===== config.mk =====
export PLATFORM = ihp-sg13g2
export DESIGN_NAME = fp_normalizer_seq
export DESIGN_NICKNAME = d
export VERILOG_FILES = /design/src/rtl/fpu_norm_pkg.sv /design/src/rtl/norm_step.sv /design/src/rtl/fp_normalizer_seq.sv
export SDC_FILE = /design/constraint.sdc
export NUM_CORES = 1
export LEC_CHECK = 0
export ABC_AREA = 1
export BUFFER_PORTS_ARGS = -buffer_cell sg13g2_buf_4
export CAP_MARGIN = 10
export CORE_MARGIN = 20
export CORE_UTILIZATION = 53
export DETAILED_ROUTE_END_ITERATION = 6
export PLACE_DENSITY = 0.85
export SYNTH_ARGS = -nofsm -noshare
export SYNTH_HDL_FRONTEND = slang
export SYNTH_SLANG_ARGS = --single-unit

===== constraint.sdc =====
create_clock -name clk -period 4.5 [get_ports clk]
set_input_delay 0.225 -clock clk [delete_from_list [all_inputs] [get_ports clk]]
set_output_delay 0.225 -clock clk [all_outputs]
set_load 0.02 [all_outputs]

===== src/rtl/fpu_norm_pkg.sv =====
// Shared types and helpers for the FPU post-multiply normaliser and its neighbours.
package fpu_norm_pkg;

    localparam int unsigned DEF_FRAC_W = 23;
    localparam int unsigned DEF_EXP_W  = 8;

    typedef enum logic [1:0] {
        IDLE,
        NORM,
        DONE
    } norm_state_t;

    typedef struct packed {
        logic                  sign;
        logic [DEF_EXP_W-1:0]  exp;
        logic [DEF_FRAC_W-1:0] frac;
    } norm_result_t;

    // All-ones value of a w-bit biased exponent (infinity / NaN code).
    function automatic logic [31:0] exp_max(input int unsigned w);
        exp_max = 32'((64'(1) << w) - 64'(1));
    endfunction

endpackage


===== src/rtl/norm_step.sv =====
// One normalisation rule evaluation: zero, carry right-shift, hidden-bit check, or left-shift.
module norm_step
    import fpu_norm_pkg::*;
#(
    parameter int unsigned FRAC_W = DEF_FRAC_W,
    parameter int unsigned EXP_W  = DEF_EXP_W
) (
    input  logic [FRAC_W+1:0] sig,
    input  logic [EXP_W-1:0]  exp,
    output logic [FRAC_W+1:0] sig_c,
    output logic [EXP_W-1:0]  exp_c,
    output logic [FRAC_W-1:0] frac_c,
    output logic              done_c,
    output logic              overflow_c,
    output logic              underflow_c,
    output logic              zero_c
);

    localparam int unsigned     SIG_W = FRAC_W + 2;
    localparam logic [EXP_W-1:0] EMAX = EXP_W'(exp_max(EXP_W));

    // Extra bit so the carry increment cannot wrap before the saturation test.
    logic [EXP_W:0] exp_inc;
    assign exp_inc = {1'b0, exp} + (EXP_W + 1)'(1);

    always_comb begin
        sig_c       = sig;
        exp_c       = exp;
        frac_c      = '0;
        done_c      = 1'b0;
        overflow_c  = 1'b0;
        underflow_c = 1'b0;
        zero_c      = 1'b0;

        if (sig == '0) begin
            exp_c  = '0;
            zero_c = 1'b1;
            done_c = 1'b1;
        end else if (sig[SIG_W-1]) begin
            if (exp_inc >= {1'b0, EMAX}) begin
                overflow_c = 1'b1;
                exp_c      = EMAX;
                done_c     = 1'b1;
            end else begin
                sig_c = sig >> 1;
                exp_c = exp_inc[EXP_W-1:0];
            end
        end else if (sig[SIG_W-2]) begin
            done_c = 1'b1;
            if (exp == EMAX) begin
                overflow_c = 1'b1;
            end else if (exp == '0) begin
                underflow_c = 1'b1;
            end else begin
                frac_c = sig[FRAC_W-1:0];
            end
        end else begin
            if (exp <= EXP_W'(1)) begin
                underflow_c = 1'b1;
                exp_c       = '0;
                done_c      = 1'b1;
            end else begin
                sig_c = sig << 1;
                exp_c = exp - EXP_W'(1);
            end
        end
    end

endmodule


===== src/rtl/fp_normalizer_seq.sv =====
// Multi-cycle significand/exponent normaliser with valid/ready handshake on both sides.
module fp_normalizer_seq
    import fpu_norm_pkg::*;
#(
    parameter int unsigned FRAC_W = DEF_FRAC_W,
    parameter int unsigned EXP_W  = DEF_EXP_W
) (
    input  logic              clk,
    input  logic              rst,
    input  logic              in_valid,
    output logic              in_ready,
    input  logic              in_sign,
    input  logic [FRAC_W+1:0] in_sig,
    input  logic [EXP_W-1:0]  in_exp,
    output logic              out_valid,
    input  logic              out_ready,
    output logic              out_sign,
    output logic [FRAC_W-1:0] out_frac,
    output logic [EXP_W-1:0]  out_exp,
    output logic              overflow,
    output logic              underflow,
    output logic              zero,
    output logic              busy
);

    localparam int unsigned SIG_W = FRAC_W + 2;

    norm_state_t       state, state_d;
    logic [SIG_W-1:0]  sig_q, sig_d;
    logic [EXP_W-1:0]  exp_q, exp_d;
    logic              sign_d;
    logic [FRAC_W-1:0] frac_d;
    logic [EXP_W-1:0]  oexp_d;
    logic              ovf_d, unf_d, zero_d;
    logic              in_ready_d, out_valid_d, busy_d;

    logic [SIG_W-1:0]  step_sig;
    logic [EXP_W-1:0]  step_exp;
    logic [FRAC_W-1:0] step_frac;
    logic              step_done, step_ovf, step_unf, step_zero;

    norm_step #(
        .FRAC_W (FRAC_W),
        .EXP_W  (EXP_W)
    ) u_step (
        .sig         (sig_q),
        .exp         (exp_q),
        .sig_c       (step_sig),
        .exp_c       (step_exp),
        .frac_c      (step_frac),
        .done_c      (step_done),
        .overflow_c  (step_ovf),
        .underflow_c (step_unf),
        .zero_c      (step_zero)
    );

    always_ff @(posedge clk or posedge rst) begin
        if (rst) begin
            state     <= IDLE;
            sig_q     <= '0;
            exp_q     <= '0;
            out_sign  <= 1'b0;
            out_frac  <= '0;
            out_exp   <= '0;
            overflow  <= 1'b0;
            underflow <= 1'b0;
            zero      <= 1'b0;
            in_ready  <= 1'b1;
            out_valid <= 1'b0;
            busy      <= 1'b0;
        end else begin
            state     <= state_d;
            sig_q     <= sig_d;
            exp_q     <= exp_d;
            out_sign  <= sign_d;
            out_frac  <= frac_d;
            out_exp   <= oexp_d;
            overflow  <= ovf_d;
            underflow <= unf_d;
            zero      <= zero_d;
            in_ready  <= in_ready_d;
            out_valid <= out_valid_d;
            busy      <= busy_d;
        end
    end

    // Handshake status outputs are registered decodes of the next state.
    always_comb begin
        state_d = state;
        sig_d   = sig_q;
        exp_d   = exp_q;
        sign_d  = out_sign;
        frac_d  = out_frac;
        oexp_d  = out_exp;
        ovf_d   = overflow;
        unf_d   = underflow;
        zero_d  = zero;

        case (state)
            IDLE: begin
                if (in_valid && in_ready) begin
                    sign_d  = in_sign;
                    sig_d   = in_sig;
                    exp_d   = in_exp;
                    frac_d  = '0;
                    oexp_d  = '0;
                    ovf_d   = 1'b0;
                    unf_d   = 1'b0;
                    zero_d  = 1'b0;
                    state_d = NORM;
                end
            end
            NORM: begin
                sig_d = step_sig;
                exp_d = step_exp;
                if (step_done) begin
                    frac_d  = step_frac;
                    oexp_d  = step_exp;
                    ovf_d   = step_ovf;
                    unf_d   = step_unf;
                    zero_d  = step_zero;
                    state_d = DONE;
                end
            end
            DONE: begin
                if (out_ready) begin
                    state_d = IDLE;
                end
            end
            default: state_d = IDLE;
        endcase

        in_ready_d  = (state_d == IDLE);
        out_valid_d = (state_d == DONE);
        busy_d      = (state_d != IDLE);
    end

endmodule

# After elaboration in Yosys (flattened, before gate mapping)
# Index checks and enable logic that the tools add are counted.
classes:
  n_lt_le_gt_ge: 2
  addsub: 2
  n_eq_ne: 10
  reduce_logical: 13
  n_mux: 51
ops:
  columns: ["operator", "n"]
  rows:
  - ["23-bit two-way mux", 7]
  - ["25-bit two-way mux", 5]
  - ["8-bit two-way mux", 8]
  - ["25-bit case mux with 2 select lines", 1]
  - ["23-bit case mux with 2 select lines", 1]
  - ["8-bit case mux with 2 select lines", 2]
  - ["25-bit zero test", 1]
  - ["24-bit two-way mux", 1]
  - ["1-bit two-way mux", 19]
  - ["8-bit by 1-bit adder with 9-bit output, second input constant", 1]
  - ["9-bit by 8-bit greater-or-equal comparator with 1-bit output, second input constant", 1]
  - ["3-bit != test, second input constant", 3]
  - ["8-bit == test, second input constant", 1]
  - ["8-bit by 1-bit less-or-equal comparator with 1-bit output, second input constant", 1]
  - ["8-bit zero test", 1]
  - ["8-bit by 1-bit subtractor with 8-bit output, second input constant", 1]
  - ["2-bit two-way mux", 3]
  - ["2-bit != test, second input constant", 3]
  - ["1-bit case mux with 2 select lines", 3]
  - ["2-bit case mux with 3 select lines", 1]
  - ["3-bit AND reduction", 2]
  - ["6-bit AND reduction", 1]
  - ["2-bit == test, second input constant", 2]
  - ["2-bit zero test", 2]
  - ["other kinds (5)", 7]
word_totals:
  out_inout_bits: 38
  wordCells: 92
  regBits: 73
  inputBits: 38

# Longest topological paths before layout
logic_depth:
  word_depth: 8
  depth_mapped: 15
  depth_no_buf: 12

# By module
# Synthesis repeated with hierarchy kept, for this count alone.
unflattened:
  cells_unflattened: 736
  area_unflattened_um2: 8990.3
modules_own_cells:
  columns: ["module", "area_each_um2", "seq_area_each_um2", "n_inst", "cells_per_inst"]
  rows:
  - ["fp_normalizer_seq", 6433.9, 3527.2, 1, 428]
  - ["norm_step", 2556.5, 0.0, 1, 308]

# Least setup slack after synthesis
# No wires, ideal clock.
synth_timing:
  path_kind: "register to register"
  from: "register exp_q[1]"
  to: "register sig_q[10]"
  t_arrival_ps: 1155
  required_time_ps: 4383
  setup_slack_ps: 3228
  path_buffers: 3
  path_stages_with_launch: 14
  synth_period_minus_slack_ps: 1272
  setup_time_ps: 117
  path_cell_list: "dfrbpq_1 -> buf_8 -> nand2_2 -> nor2_2 -> nand3b_1 -> a21oi_2 -> nand2_2 -> nand2_2 -> a21oi_2 -> buf_8 -> inv_8 -> buf_16 -> nand2_2 -> nand2_2"
synth_via:
  elab_chain_len: 4
  elab_cells_between_ends: 6
  classes_between: "1 x add/sub; 2 x order compare; 2 x eq/ne; 1 x reduce/logical"
synth_lines:
  columns: ["item", "line", "source"]
  rows:
  - ["start: declaration", "fp_normalizer_seq.sv:30", "logic [EXP_W-1:0] exp_q, exp_d;"]
  - ["start signal: assignment", "fp_normalizer_seq.sv:74", "exp_q <= exp_d;"]
  - ["8-bit by 1-bit adder with 9-bit output", "norm_step.sv:24", "assign exp_inc = {1'b0, exp} + (EXP_W + 1)'(1);"]
  - ["9-bit by 8-bit greater-or-equal comparator with 1-bit output", "norm_step.sv:40", "if (exp_inc >= {1'b0, EMAX}) begin"]
  - ["3-bit != test (no line)", null, null]
  - ["6-bit AND reduction (no line) *", null, null]
  - ["end signal: assignment", "fp_normalizer_seq.sv:73", "sig_q <= sig_d;"]
  - ["end: declaration", "fp_normalizer_seq.sv:29", "logic [SIG_W-1:0] sig_q, sig_d;"]
# Mark *: on every way between the ends. The rest lies on a longest branch, timed or not.
# A chain may end at the register's enable or synchronous reset.

# Final worst setup path
layout_timing:
  from: "register exp_q[4]"
  to: "register sig_q[13]"
# The elaborated chain is that of the path after synthesis.

==> results by group <==
Status
  • Outcome: complete, but fails checks
  • Failing checks: max-fanout violations

STA
  • Slew of the pin with the lowest slew margin: 336.5 ps
  • Unrepaired setup endpoints after global routing: false
  • Final hold vios: 0
  • Worst Skew: 10.73 ps
  • Period utilization: 0.4807
  • Slew headroom: 0.8658
  • Final number of max-transition violations: 0
  • Max-fanout violation count: 1
  • FMAX: 0.4623 GHz
  • WHS: 87.08 ps
  • Min cycle time layout: 2163 ps
  • Setup Total Neg Slack: 0 ps
  • Setup-failing EPs final: 0

Placement
  • DP Wirelength: 13,320 µm
  • Port buffer count: 75
  • GPL Wtd Cong: 0.5488
  • Post-DP Area: 8923 µm²

Setup path
  • Worst path top cell family by delay: buffers and inverters
  • CP most frequent cell: buf_1
  • Worst path max stage delay: 280 ps
  • FF-to-FF Start: exp_q[4]
  • Worst Setup Path Type: reg2reg
  • Worst setup path startpoint: exp_q[4]
  • Crit path required time: 4710 ps
  • Buf/Inv on CP: 5
  • Worst Setup End Kind: register
  • CP startpoint kind: register
  • Crit path DAT: 2380 ps
  • Slowest cell on the critical path: dfrbpq_1
  • Worst Path Max Fanout: 8
  • Worst path cell trace: inv_1 -> nand3_1 -> nor2_2 -> nor2_1 -> nor2_1 -> nor2_1 -> nand2_2 -> a21oi_2 -> buf_1 -> buf_1 -> buf_1 -> buf_1 -> nand3_1 -> nand2_2

Synthesis
  • Distinct cells, synth: 25
  • Seq/Total Area, Yosys: 0.4386
  • Synth Register Bits: 72
  • Post-Syn Area: 8041 µm²
  • Mapped Nets: 614
  • Largest family of logic cells by synthesized area: simple AND/OR/NAND/NOR gates
  • Largest area contributor in the netlist: dfrbpq_1
  • Avg Inst Size Synth: 13.96 µm²
  • Yosys top cell area share: 0.4386
  • Simple-gate share of the synthesized area: 0.3423
  • Most numerous cell in the Yosys netlist: nand2_1
  • Post-synthesis xor/xnor area fraction: 0.01083
  • Synth top area cells: dfrbpq_1, nand2_1, nand3_1
  • Compound-cell area share of the yosys netlist: 0.09927
  • Cells after Synth: 576
  • Multiplexer share of the synthesized area: 0.002256
  • Main synth FF type: dfrbpq_1
  • Synth warn: 1
  • Most instantiated cells after synthesis: nand2_1, dfrbpq_1, nand3_1

Drt
  • Wire per inst: 24.55 µm
  • Post-route ant nets: 0
  • 1st-pass router iterations: 4
  • Metal2 Wirelength: 8711 µm
  • Metal4 Wirelength: 1053 µm
  • Routed WL: 16,910 µm
  • Via density: 6.086
  • DR iter-0 viols: 278
  • DR WL Metal3: 7120 µm
  • Routed vias: 4,193
  • Post-route DRC: 0

Floorplan
  • Initial Util: 0.5585
  • DIE WIDTH: 163.2 µm
  • I/O pin count: 76
  • # Taps: 0
  • Die height: 163.2 µm
  • Placement Rows: 31
  • Core area: 14,400 µm²
  • Die Area: 26,630 µm²

Clock tree
  • Setup Fix Bufs, Post-CTS: 0
  • Clock sinks: 72
  • H-tree Lvls: 4
  • Clk Latency, worst-skew pair: 340 ps
  • CTS clk-pin slew, worst paths: 30 ps
  • Root buf cell: buf_4
  • CTS tree: built
  • Clock Path Buffers: 2
  • Hold Buf Count CTS: 0
  • CTS buffer count: 17
  • Post_cts resized: 0

Job
  • Maxcap violations: 0

Global routing
  • Vias in the first global route: 4,237
  • Grt total ovfl: 0
  • GRT Total Usage: 0.08924
  • Largest net degree at the start of global routing: 17
  • Initial antenna violation count: 0
  • First-pass GRT wire length: 27,110 µm

Cells and area
  • Share of cells above drive strength 1: 0.2206
  • Post-route cell area: 9359 µm²
  • Area grow syn2layout: 16.38%
  • N_diodes: 0
  • Layout Nets: 721

Min path
  • Min-Delay Startpoint: in_sig[24]
  • Worst hold path class: in2reg

Power and ir drop
  • Peak supply drop: 14.54 mV
  • Power per cell area: 352.7 nW/µm²
  • Overall power: 0.003301 W
  • Leak: 378.8 nW
## per-layer routing
metal,GRT usage,vias up,share of wire
Metal1,-,2117,-
Metal2,0.2357,1907,0.52
Metal3,0.1303,165,0.42
Metal4,0.004135,4,0.062
Metal5,0,-,0.0016
## area by class of cell
class	count	area [µm²]
Fill cell	733	5040
Multi-Input combinational cell	417	3656
Sequential cell	72	3527
Timing Repair Buffer	124	1444
Clock buffer	17	391.9
Inverter	51	295.7
Clock inverter	8	43.55
## cells in the final DEF (no fill, tap or decap), types with 6 or more instances in the layout
cell type / count
a21oi_1: 45
buf_1: 49
buf_4: 76
buf_8: 16
dfrbpq_1: 72
inv_1: 55
nand2_1: 118
nand2_2: 45
nand2b_1: 26
nand3_1: 64
nor2_1: 54
nor2_2: 6
nor2b_1: 6
o21ai_1: 33
xnor2_1: 6
## stage by stage
stage | worst slack (ps) | util | cells
2_1_floorplan | 2813 | - | 576
3_3_place_gp | 2537 | 0.6197 | 664
3_5_place_dp | 2407 | 0.6197 | 664
4_1_cts | 2378 | 0.6500 | 689
5_1_grt | 2150 | 0.6500 | 689
6_report | 2337 | 0.6500 | 689
## power breakdown
group          total (W)  internal, W  switching (W)
clock           0.000453     0.000273       0.000180
sequential       0.00145      0.00129       0.000154
combinational    0.00140     0.000527       0.000872
total            0.00330      0.00209        0.00121
## worst min-delay path: cells and delay by family
family	cells	cell delay, ps
AOI/OAI and AO/OA	1	60
buffers and inverters	1	60
and+or+nand+nor	1	40
## sequential cells by signal, summed over array words and instances, names as in the netlist
signal	count
underflow	1
overflow	1
sig_q	25
out_valid	1
state	1
out_exp	8
busy	1
exp_q	8
in_ready	1
out_sign	1
zero	1
out_frac	23
## cells by family after synthesis
family | after synthesis
DFF | 72
xor gates and xnor gates | 6
AOI/OAI and AO/OA | 85
and+or+nand+nor | 325
muxes | 1
buffers and inverters | 87
## final timing paths
check	end	cells past startpoint	slack [ps]
min	sig_q[24]	3	90
min reg2reg	out_frac[15]	2	290
max	sig_q[13]	14	2340
max reg2reg	sig_q[13]	14	2340
max in group asynchronous	out_exp[6]	6	3250
min in group asynchronous	sig_q[12]	2	250
No activity file was read; power rests on OpenSTA's default activity.
